==> config.mk <==
export PLATFORM = ihp-sg13g2
export DESIGN_NAME = cpu_clock_ctrl
export DESIGN_NICKNAME = d
export VERILOG_FILES = /design/src/rtl/cpu_clock_ctrl.sv
export SDC_FILE = /design/constraint.sdc
export NUM_CORES = 1
export LEC_CHECK = 0
export ABC_AREA = 1
export CORE_MARGIN = 25
export CORE_UTILIZATION = 46
export DETAILED_ROUTE_END_ITERATION = 10
export DONT_BUFFER_PORTS = 1
export PLACE_DENSITY = 0.67
export SETUP_SLACK_MARGIN = 0.3
export SLEW_MARGIN = 20
export SYNTH_ARGS = -nofsm -noshare
export SYNTH_HDL_FRONTEND = slang
export SYNTH_SLANG_ARGS = --single-unit
==> constraint.sdc <==
create_clock -name clock -period 1.69 [get_ports clock]
set_input_delay 0 -clock clock [delete_from_list [all_inputs] [get_ports clock]]
set_output_delay 0 -clock clock [all_outputs]
set_load 0.005 [all_outputs]
==> src/rtl/cpu_clock_ctrl.sv <==
// Run/step/halt controller: turns divided-clock ticks into one-cycle CPU advance
// pulses, gated by a synchronized run switch, a debounced step button and a halt level.
module cpu_clock_ctrl #(
  parameter int unsigned DEBOUNCE_CYCLES = 1000000,
  parameter int unsigned CNT_WIDTH       = 32
) (
  input  logic                 clock,
  input  logic                 reset,
  input  logic                 tickIn,
  input  logic                 runSwitch,
  input  logic                 stepButton,
  input  logic                 halt,
  output logic                 cpuEnable,
  output logic                 running,
  output logic                 halted,
  output logic [CNT_WIDTH-1:0] cycleCount
);

  localparam int unsigned    DB_W    = $clog2(DEBOUNCE_CYCLES);
  localparam logic [DB_W-1:0] DB_LAST = DB_W'(DEBOUNCE_CYCLES - 1);

  typedef enum logic [1:0] {
    S_IDLE = 2'd0,
    S_RUN  = 2'd1,
    S_STEP = 2'd2,
    S_HALT = 2'd3
  } state_e;

  state_e                 state_q, state_d;
  logic                   tick_prev_q;
  logic                   run_meta_q, run_s_q;
  logic                   step_meta_q, step_sync_q;
  logic [DB_W-1:0]        db_cnt_q, db_cnt_d;
  logic                   stable_q, stable_d, stable_prev_q;
  logic                   cpu_en_q, cpu_en_d;
  logic                   running_q, halted_q;
  logic [CNT_WIDTH-1:0]   cycle_cnt_q;
  logic                   tick_rise;
  logic                   step_press;

  assign tick_rise  = tickIn & ~tick_prev_q;
  assign step_press = stable_q & ~stable_prev_q;

  // Debouncer: a new level is accepted only after DEBOUNCE_CYCLES consecutive differing samples
  always_comb begin
    db_cnt_d = '0;
    stable_d = stable_q;
    if (step_sync_q != stable_q) begin
      if (db_cnt_q == DB_LAST) begin
        stable_d = step_sync_q;
      end else begin
        db_cnt_d = db_cnt_q + DB_W'(1);
      end
    end
  end

  // Next state and advance pulse; halt wins over every other transition
  always_comb begin
    state_d  = state_q;
    cpu_en_d = 1'b0;
    case (state_q)
      S_IDLE: begin
        if (halt)            state_d = S_HALT;
        else if (run_s_q)    state_d = S_RUN;
        else if (step_press) state_d = S_STEP;
      end
      S_RUN: begin
        if (halt)          state_d = S_HALT;
        else if (!run_s_q) state_d = S_IDLE;
        else               cpu_en_d = tick_rise;
      end
      S_STEP: begin
        if (halt) begin
          state_d = S_HALT;
        end else if (tick_rise) begin
          cpu_en_d = 1'b1;
          state_d  = S_IDLE;
        end
      end
      S_HALT:  state_d = S_HALT;
      default: state_d = S_IDLE;
    endcase
  end

  always_ff @(posedge clock or negedge reset) begin
    if (!reset) begin
      state_q       <= S_IDLE;
      tick_prev_q   <= 1'b0;
      run_meta_q    <= 1'b0;
      run_s_q       <= 1'b0;
      step_meta_q   <= 1'b0;
      step_sync_q   <= 1'b0;
      db_cnt_q      <= '0;
      stable_q      <= 1'b0;
      stable_prev_q <= 1'b0;
      cpu_en_q      <= 1'b0;
      running_q     <= 1'b0;
      halted_q      <= 1'b0;
      cycle_cnt_q   <= '0;
    end else begin
      state_q       <= state_d;
      tick_prev_q   <= tickIn;
      run_meta_q    <= runSwitch;
      run_s_q       <= run_meta_q;
      step_meta_q   <= stepButton;
      step_sync_q   <= step_meta_q;
      db_cnt_q      <= db_cnt_d;
      stable_q      <= stable_d;
      stable_prev_q <= stable_q;
      cpu_en_q      <= cpu_en_d;
      running_q     <= (state_d == S_RUN);
      halted_q      <= (state_d == S_HALT);
      cycle_cnt_q   <= cycle_cnt_q + CNT_WIDTH'(cpu_en_q);
    end
  end

  assign cpuEnable  = cpu_en_q;
  assign running    = running_q;
  assign halted     = halted_q;
  assign cycleCount = cycle_cnt_q;

endmodule

# Word-level counts from Yosys, hierarchy flattened
# Index checks and enable logic that the tools add are counted.
totals:
  out_inout_bits: 35
  wordCells: 43
  ff_bits: 64
  input_bits: 6
op_classes:
  n_addsub: 2
  eq_ne: 7
  mux: 15
  n_bitwise: 4
  reduce_logical: 2
ops:
  columns: ["op", "count"]
  rows:
  - ["$mux W20", 2]
  - ["$add A32 B1 Y32", 1]
  - ["$add A20 B1 Y20 const B", 1]
  - ["$eq A20 B20 Y1 const B", 1]
  - ["$mux W2", 7]
  - ["$pmux W2 S4", 1]
  - ["$eq A2 B2 Y1 const B", 3]
  - ["$eq A2 B1 Y1 const B", 2]
  - ["$mux W1", 4]
  - ["$and A1 B1 Y1", 2]
  - ["$logic_not A2 Y1", 1]
  - ["$not A1 Y1", 2]
  - ["$pmux W1 S2", 1]
  - ["$reduce_and A2 Y1", 1]
  - ["$ne A1 B1 Y1", 1]

# Longest topological paths before layout
# Gate-level depths: netlist (run 1).
logic_depth:
  depth_word: 7
  ltp_mapped: 21

# Worst setup path before layout (run 1)
# No wires, ideal clock.
synth_timing:
  kind: "register to register"
  startpoint: "reg cycle_cnt_q[0] (netlist: cycleCount[0])"
  endpoint: "reg cycle_cnt_q[30] (netlist: cycleCount[30])"
  period_less_slack_ns: 1.843
  arrival_ns: 1.724
  required_ns: 1.571
  slack_ns: -0.153
  stages_incl_launch_ff: 13
  path_cell_list: "dfrbpq_1 -> nand2_2 -> nor3_2 -> nand4_1 -> nor3_2 -> nand4_1 -> nor3_2 -> nand3_1 -> nor3_2 -> nand3_1 -> nor3_2 -> nand3_1 -> nand2_1"
synth_via:
  elab_chain_cells: 1
synth_rtl:
  columns: ["item", "line", "text"]
  rows:
  - ["from (decl)", "37", "logic [CNT_WIDTH-1:0] cycle_cnt_q;"]
  - ["from (signal assigned)", "113", "cycle_cnt_q <= cycle_cnt_q + CNT_WIDTH'(cpu_en_q);"]
  - ["$add A32 B1 Y32", "113", null]
# Every way passes these cells.
# A chain may end at the register's enable or synchronous reset.

# Worst setup path in the final report (run 1)
layout_timing:
  startpoint: "reg cpu_en_q (netlist: cpuEnable)"
  endpoint: "reg cycle_cnt_q[11] (netlist: cycleCount[11])"
layout_via:
  elab_chain_cells: 1
layout_rtl:
  columns: ["item", "line", "text"]
  rows:
  - ["from (decl)", "35", "logic cpu_en_q, cpu_en_d;"]
  - ["from (signal assigned)", "110", "cpu_en_q <= cpu_en_d;"]
  - ["$add A32 B1 Y32", "113", null]
# Every way passes these cells.

==> metrics.md, run 1 <==
| Metric | Value |
|---|---|
| Gate power share | 2.0% |
| Share of cells above drive strength 1 | 28.0% |
| Fin area | between 7000 and 8000 µm² |
| Placed cell count | a little under 300 |
| Gate Count Post-Synth | around 270 |
| Critical Path End Type | flop |
| Power Internal | between 2 and 3 mW |
| Nets | 457 |
| Mapped Area | 4980 µm² |
| Synth-to-Final Area Change | 42.1% |
| Final setup viols | 24 |
| Crit path launch | cpuEnable$_DFF_PN0_ |
| Iter 0 DRT Violations | about 170 |
| Io pins | a little over 40 |
| Via/cell ratio | 5.42 |
| Cell Chain, Critical Path | nand2_2 -> nor3_2 -> nand4_1 -> nor3_2 -> buf_1 -> nand4_1 -> buf_1 -> buf_1 -> buf_1 -> buf_1 -> buf_1 -> buf_1 -> buf_1 -> buf_1 -> buf_2 -> buf_8 -> buf_8 -> xnor2_1 |
| F_max | just under 0.5 GHz |
| Worst r2r src | cpuEnable$_DFF_PN0_ |
| Layout Cells excl Fill | 464 |
| Die Y-Extent | between 150 and 200 µm |
| Synth unique cells | 21 |
| Post-synthesis sequential area ratio | 63.0% |
| Area of the multi-input gates | 1760 µm² |
| Gr usage total | between 5 and 6% |
| Vias | 2,514 |
| Layout Utilization | 67.2% |
| Placed Area | between 5000 and 6000 µm² |
| Wl on Metal2 | 5630 µm |
| Dpl hpwl | 5460 µm |
| I/O Buffers | 0 |
| Final worst-path cycle share | 121% |
| Final Max Slew Viols | 0 |
| Max-fanout violation count | 2 |
| R2R setup slack | -360 ps |
| Slowest stage delay, CP | about 190 ps |
| Maximum clock insertion buffer count | 2 |
| Syn nets | approximately 280 |
| Worst EP required | about 1900 ps |
| Total wire length | about 11,000 µm |
| Crit path DAT | 2250 ps |
| Global routing's busiest layer | Metal2 |
| Num CTS Buffers | 17 |
| Pre-CTS WS | -29.4 ps |
| Synth area leader | dfrbpq_1 |
| Top cells by area, synth | dfrbpq_1 63%, nor2_1 6.3%, inv_1 4.7% |
| Total gr overflow | 0 |
| Routed WL per cell | roughly 23 µm |
| Initial antenna violation count | 0 |
| Status | complete, but fails checks |
| Final Hold Fails | 0 |
| CP dominant cell by count | buf_1 |
| Pwr/cell area | 477 nW/µm² |
| Largest net degree at the start of global routing | 65 |
| Setup Skew | 4.24 ps |
| Width of the die | 154 µm |
| Crit path kind | flop to flop |
| Fill cells | roughly 460 |
| DRC | 0 |
| Clock-pin transition on the worst setup and hold timing paths | approximately 30 ps |
| DRT Pass-1 Iters | 4 |
| DR WL Metal3 | approximately 4300 µm |
| Vias in the first global route | roughly 2,500 |
| CTS H-Tree Depth | 4 |
| Metal4 Resource Use GR | less than 1% |
| Worst path depth | 18 |
| Final Total Pwr | 3.37 mW |
| Worst Setup EP | cycleCount[11]$_DFF_PN0_ |
| RSZ-0062 raised after global routing | true |
| GPL Wtd Cong | about 0.51 |
| Worst skew pair latency | ~330 ps |
| WHS | about 61 ps |
| Hold crit path type | input pin to flop |
| Ys Warns | 1 |
| Reg2Reg Capture Point | cycleCount[11]$_DFF_PN0_ |
| Metal2 Resource Use GR | around 15% |
| Sink Count | 64 |
| Part of the power in registers | between 60% and 70% |
| CTS tree | done |
| Crit path launch type | flop |
| Crit path time final | 2050 ps |
| Initial Util | approximately 47% |
| Sw Pwr | roughly 480 µW |
| Setup_tns | -5010 ps |
| Sw Share | between 10% and 20% |
| Top cell type's share of synthesized area | between 60% and 70% |
| Row cnt | 27 |
| Buf/Inv on CP | 12 |
| Worst-case reg-to-reg path depth | 18 |
| Global-route wire length before repair | between 15,000 and 20,000 µm |
| Syn_area_per_cell | 18.5 µm² |
| Pleak | ~270 nW |
| Final setup margin | -356 ps |
| Critical Path Fanout Max | 3 |
| Slew @ Worst Pin | approximately 260 ps |
| Register area | 3150 µm² |
| Clock share of power | 37.0% |
| Max VDD drop | 3.71 mV |
| Max-cap viol count | 0 |
| Die outline area | roughly 24,000 µm² |
| DR WL Metal4 | around 750 µm |
| Metal3 usage | a little under 9% |
| CTS root buf | buf_4 |
| Cell family with most CP delay | buffers and inverters |
| Violated checks | fanout limit, setup timing |
| Slew headroom | 89.8% |
| Core area | roughly 11,000 µm² |
| Max stage delay cell, worst path | dfrbpq_2 |
| Tap cells | 0 |
| Flops & latches, synth | 64 |
| ANT cells | 0 |
| Routed Antenna Nets | 0 |
## area by class of cell
class / count / area share, %
clock buffer: 32 / 7.08
inverter: 44 / 3.59
multi-input combinational: 160 / 24.9
sequential: 64 / 44.5
timing repair buffer: 164 / 20.0
## layout by cell type (no fill, tap or decap)
master / synthesis / layout
a21oi_1: 9 / 6
a21oi_2: 0 / 3
buf_1: 1 / 131
buf_16: 0 / 1
buf_2: 0 / 37
buf_4: 0 / 2
buf_8: 0 / 20
dfrbpq_1: 64 / 58
dfrbpq_2: 0 / 6
dlygate4sd3_1: 0 / 5
inv_1: 43 / 38
inv_2: 1 / 5
inv_4: 0 / 1
mux2_1: 1 / 1
nand2_1: 19 / 9
nand2_2: 3 / 13
nand3_1: 8 / 8
nand3b_1: 2 / 2
nand4_1: 7 / 7
nor2_1: 43 / 28
nor2_2: 1 / 16
nor2b_1: 3 / 3
nor2b_2: 8 / 8
nor3_1: 21 / 13
nor3_2: 10 / 18
nor4_1: 3 / 3
o21ai_1: 1 / 1
xnor2_1: 14 / 14
xor2_1: 7 / 7
## registers in the layout, indices dropped and copies added, names as in the netlist
name,cells
cpuEnable,1
run_s_q,1
stable_prev_q,1
state_q,2
step_sync_q,1
running,1
db_cnt_q,20
halted,1
run_meta_q,1
cycleCount,32
stable_q,1
tick_prev_q,1
step_meta_q,1
## how the worst min path moves through the flow
| stage | startpoint | endpoint | slack (ps) | cells after the start |
|---|---|---|---|---|
| 2_1_floorplan | runSwitch | run_meta_q$_DFF_PN0_ | 30 | 0 |
| 3_5_place_dp | runSwitch | run_meta_q$_DFF_PN0_ | 30 | 0 |
| 5_1_grt | stepButton | step_meta_q$_DFF_PN0_ | 50 | 1 |
| 4_1_cts | reset | cycleCount[30]$_DFF_PN0_ | -210 | 0 |
| 6_report | runSwitch | run_meta_q$_DFF_PN0_ | 60 | 1 |
| 3_3_place_gp | runSwitch | run_meta_q$_DFF_PN0_ | 30 | 0 |
## power groups by stage
| stage | clock network (mW) | registers [mW] | logic (mW) |
|---|---|---|---|
| 6_report | 1.25 | 2.06 | 0.0671 |
| 4_1_cts | 1.25 | 2.06 | 0.0367 |
| 3_5_place_dp | 0 | 2.08 | 0.0175 |
| 2_1_floorplan | 0 | 2.08 | 0.0109 |
| 3_3_place_gp | 0 | 2.08 | 0.0172 |
| 5_1_grt | 1.33 | 2.06 | 0.0737 |
## Yosys cell counts, drive strengths merged
cell type,instances
a21oi,9
buf,1
dfrbpq,64
inv,44
mux2,1
nand2,22
nand3,8
nand3b,2
nand4,7
nor2,44
nor2b,11
nor3,31
nor4,3
o21ai,1
xnor2,14
xor2,7
## logic make-up after synthesis
| kind of cell | count (synthesis) | synth area share [%] |
|---|---|---|
| AO/OA/AOI/OAI | 10 | 1.82 |
| XOR/XNOR | 21 | 6.12 |
| buffers and inverters | 45 | 4.99 |
| flip-flops | 64 | 63.0 |
| multiplexers | 1 | 0.364 |
| AND/OR/NAND/NOR | 128 | 23.8 |
## metal layers
metal	vias up	share of wire, %
Metal1	1288	-
Metal5	-	0
Metal2	1138	53
Metal3	88	40
Metal4	0	7.0
## repair_timing
action,in CTS,in global routing
endpoints found under the hold margin,72,64
setup buffers,113,15
hold buffers,4,2
gates resized for setup,13,64
endpoints found under the setup margin,22,38
pin swaps,7,13
Note: power is estimated with default switching activity, not from simulation.
==> run 2: changes to the inputs <==
- ABC_AREA: 1 -> default
==> run 2 against run 1 <==
Compared with the run above:
- the flow finishes with violations (fanout limit)
- highest routed layer unchanged
- register-to-register slack better by 710 ps
- first-iteration DRC count down 27%
- clock skew about the same
- largest power group unchanged
- critical path depth down 12
- synthesized cell count down 5.2%
- power down 4.9%
- count of clock-buffer cells in the layout down 15
- combinational power down 33%
- die area up 2.9%
- cell area down 18%
==> metrics.md, run 2 <==
| Metric | Value |
|---|---|
| Status | complete, but fails checks |
| Violated checks | fanout limit |
| Max stage delay cell, worst path | dfrbpq_1 |
| Core area | 10,800 µm² (+2.3%) |
| Nets | 292 (-36%) |
| I/O Buffers | 0 (unchanged) |
| Final Total Pwr | 3.21 mW (-4.9%) |
| Final setup viols | 0 (-100%) |
| Worst EP required | 1900 ps (about the same) |
| Initial antenna violation count | 0 (unchanged) |
| Routed WL per cell | 27.0 µm (+17%) |
| CTS tree | done |
| Most frequent cells in the layout | 64 x dfrbpq_1, 33 x xnor2_1, 20 x nand4_1 |
| Crit path DAT | 1540 ps (-710 ps) |
| CTS H-Tree Depth | 4 (unchanged) |
| Slew headroom | 87.7% (-2.1 points) |
| Cell family with most CP delay | simple AND/OR/NAND/NOR gates |
| Dpl hpwl | 5420 µm (-0.78%) |
| DRC | 0 (unchanged) |
| Final Max Slew Viols | 0 (unchanged) |
| Die Y-Extent | 156 µm (+1.4%) |
| Mapped Area | 5190 µm² (+4.3%) |
| Placed Area | 5200 µm² (-0.76%) |
| Total gr overflow | 0 (unchanged) |
| Critical Path End Type | flop |
| Final worst-path cycle share | 78.8% (-42 points) |
| Syn nets | 261 (-5.1%) |
| F_max | 0.751 GHz (+54%) |
| Final Hold Fails | 0 (unchanged) |
| Crit path time final | 1330 ps (-714 ps) |
| Tap cells | 0 (unchanged) |
| Synth area leader | dfrbpq_1 |
| Crit path launch type | flop |
| Share of cells above drive strength 1 | 8.80% (-19 points) |
| WHS | 66.9 ps (+5.41 ps) |
| Most common cell after layout, fill and taps aside | dfrbpq_1 |
| Routed Antenna Nets | 0 (unchanged) |
| Width of the die | 156 µm (+1.4%) |
| Via/cell ratio | 6.71 (+24%) |
| Ys Warns | 1 (unchanged) |
| Gr usage total | 4.58% (-1.4 points) |
| Gate Count Post-Synth | 255 (-5.2%) |
| Row cnt | 27 (unchanged) |
| Clock-pin transition on the worst setup and hold timing paths | 30 ps (about the same) |
| Num CTS Buffers | 17 (unchanged) |
| Iter 0 DRT Violations | 120 (-27%) |
| Max VDD drop | 5.03 mV (+36%) |
| Pwr/cell area | 554 nW/µm² (+16%) |
| Slew @ Worst Pin | 310 ps (+53.9 ps) |
| Syn_area_per_cell | 20.4 µm² (+10%) |
| Max reg flops | 32 (unchanged) |
| ANT cells | 0 (unchanged) |
| Synth unique cells | 25 (+19%) |
| GPL Wtd Cong | 0.527 (+3.4%) |
| Cell Chain, Critical Path | nand4_1 -> buf_1 -> nor4_2 -> buf_1 -> nand4_1 -> xnor2_1 |
| Fill cells | 556 (+20%) |
| Vias in the first global route | 1,938 (-22%) |
| Synth-to-Final Area Change | 11.5% |
| Top cell type's share of synthesized area | 60.4% (-2.6 points) |
| Top cells by area, synth | dfrbpq_1 60%, xnor2_1 9.2%, nand4_1 4.2% |
| Layout Utilization | 53.7% (-13 points) |
| Worst skew pair latency | 330 ps (about the same) |
| Io pins | 41 (unchanged) |
| Fin area | 5790 µm² (-18%) |
| Total wire length | 7660 µm (-28%) |
| Flops & latches, synth | 64 (unchanged) |
| Max-fanout violation count | 2 (unchanged) |
| Vias | 1,905 (-24%) |
| Initial Util | 48.2% (+0.89 points) |
| Critical Path Fanout Max | 6 (+3) |
| Buf/Inv on CP | 2 (-10) |
| Pleak | 346 nW (+28%) |
| Sink Count | 64 (unchanged) |
| Hold crit path type | input pin to flop |
| Top cells by count, synth | 64 x dfrbpq_1, 33 x xnor2_1, 20 x nand4_1, 19 x nand3_1 |
| Global-route wire length before repair | 12,300 µm (-21%) |
| CTS root buf | buf_4 |
| Maximum clock insertion buffer count | 2 (unchanged) |
| Top-count cell post-synth | dfrbpq_1 |
| Die outline area | 24,400 µm² (+2.9%) |
| Setup Skew | 4.70 ps (+0.466 ps) |
| Slowest stage delay, CP | 240 ps (+50 ps) |
| Max-cap viol count | 0 (unchanged) |
| Largest net degree at the start of global routing | 65 (unchanged) |
| Setup_tns | 0 ps (+5010 ps) |
| Crit path kind | flop to flop |
| DRT Pass-1 Iters | 4 (unchanged) |
| Top FF cell, synth | dfrbpq_1 |
| Post-synthesis sequential area ratio | 60.4% (-2.6 points) |
| RSZ-0062 raised after global routing | true |
[run 2: cell types whose count changed in the layout (fill, tap and decap cells not counted), moves of 16 or more]
cell / change
inv_1: -27
buf_2: -37
nor3_2: -17
buf_1: -121
xnor2_1: +19
nor2_2: -16
[run 2: final cells by class]
cell class / instances / area, µm² / share of cell area [%]
repair buffers: 17 / 214 / 3.70
inverters: 11 / 59.9 / 1.03
flip-flops and latches: 64 / 3140 / 54.1
multi-input cells: 175 / 1990 / 34.4
clock buffers: 17 / 392 / 6.77
[run 2: metal layers]
layer | wire length [µm] | vias to the layer above | global-route usage [%]
Metal1 | - | 1013 | -
Metal2 | 4060 | 853 | 11.7
Metal3 | 3390 | 39 | 7.15
Metal4 | 214 | 0 | 0
Metal5 | 0 | - | 0
[run 2: metrics by stage]
| stage | worst slack (ps) | cells |
|---|---|---|
| floorplan | 475 | 255 |
| global placement | 293 | 256 |
| detailed placement | 234 | 256 |
| CTS | 303 | 277 |
| global route | 248 | 284 |
| finish | 358 | 284 |
[run 2: power by group]
group / total, mW / internal [mW] / switching, mW
registers: 2.06 / 2.05 / 0.0110
clock network: 1.10 / 0.711 / 0.387
logic: 0.0449 / 0.0174 / 0.0275
total: 3.21 / 2.78 / 0.426
[run 2: path summary, 6_finish.rpt]
check / slack [ps] / from / end / cells after the start
setup reg to reg: 360 / cpuEnable$_DFF_PN0_ / cycleCount[19]$_DFF_PN0_ / 6
hold reg to reg: 190 / step_meta_q$_DFF_PN0_ / step_sync_q$_DFF_PN0_ / 0
hold / removal: 70 / stepButton / step_meta_q$_DFF_PN0_ / 1
min in group asynchronous: 370 / reset / db_cnt_q[2]$_DFF_PN0_ / 2
max in group asynchronous: 1280 / reset / run_meta_q$_DFF_PN0_ / 2
setup / recovery: 360 / cpuEnable$_DFF_PN0_ / cycleCount[19]$_DFF_PN0_ / 6
[run 2: logic make-up (layout without fill, tap and decap cells)]
| logic type | after synthesis | after routing | share of synthesized area [%] |
|---|---|---|---|
| xor+xnor | 43 | 43 | 12.0 |
| simple gates | 112 | 112 | 21.3 |
| compound gates | 19 | 19 | 4.09 |
| mux | 1 | 1 | 0.349 |
| buf+inv | 16 | 45 | 1.85 |
| flops | 64 | 64 | 60.4 |
[run 2: what timing repair did]
item                                   CTS  global route
endpoints found under the hold margin   72            64
pin swaps                                1             3
resized for setup                        1             2
setup buffers                            0             5
setup endpoints to repair                4            19
hold buffers                             4             2
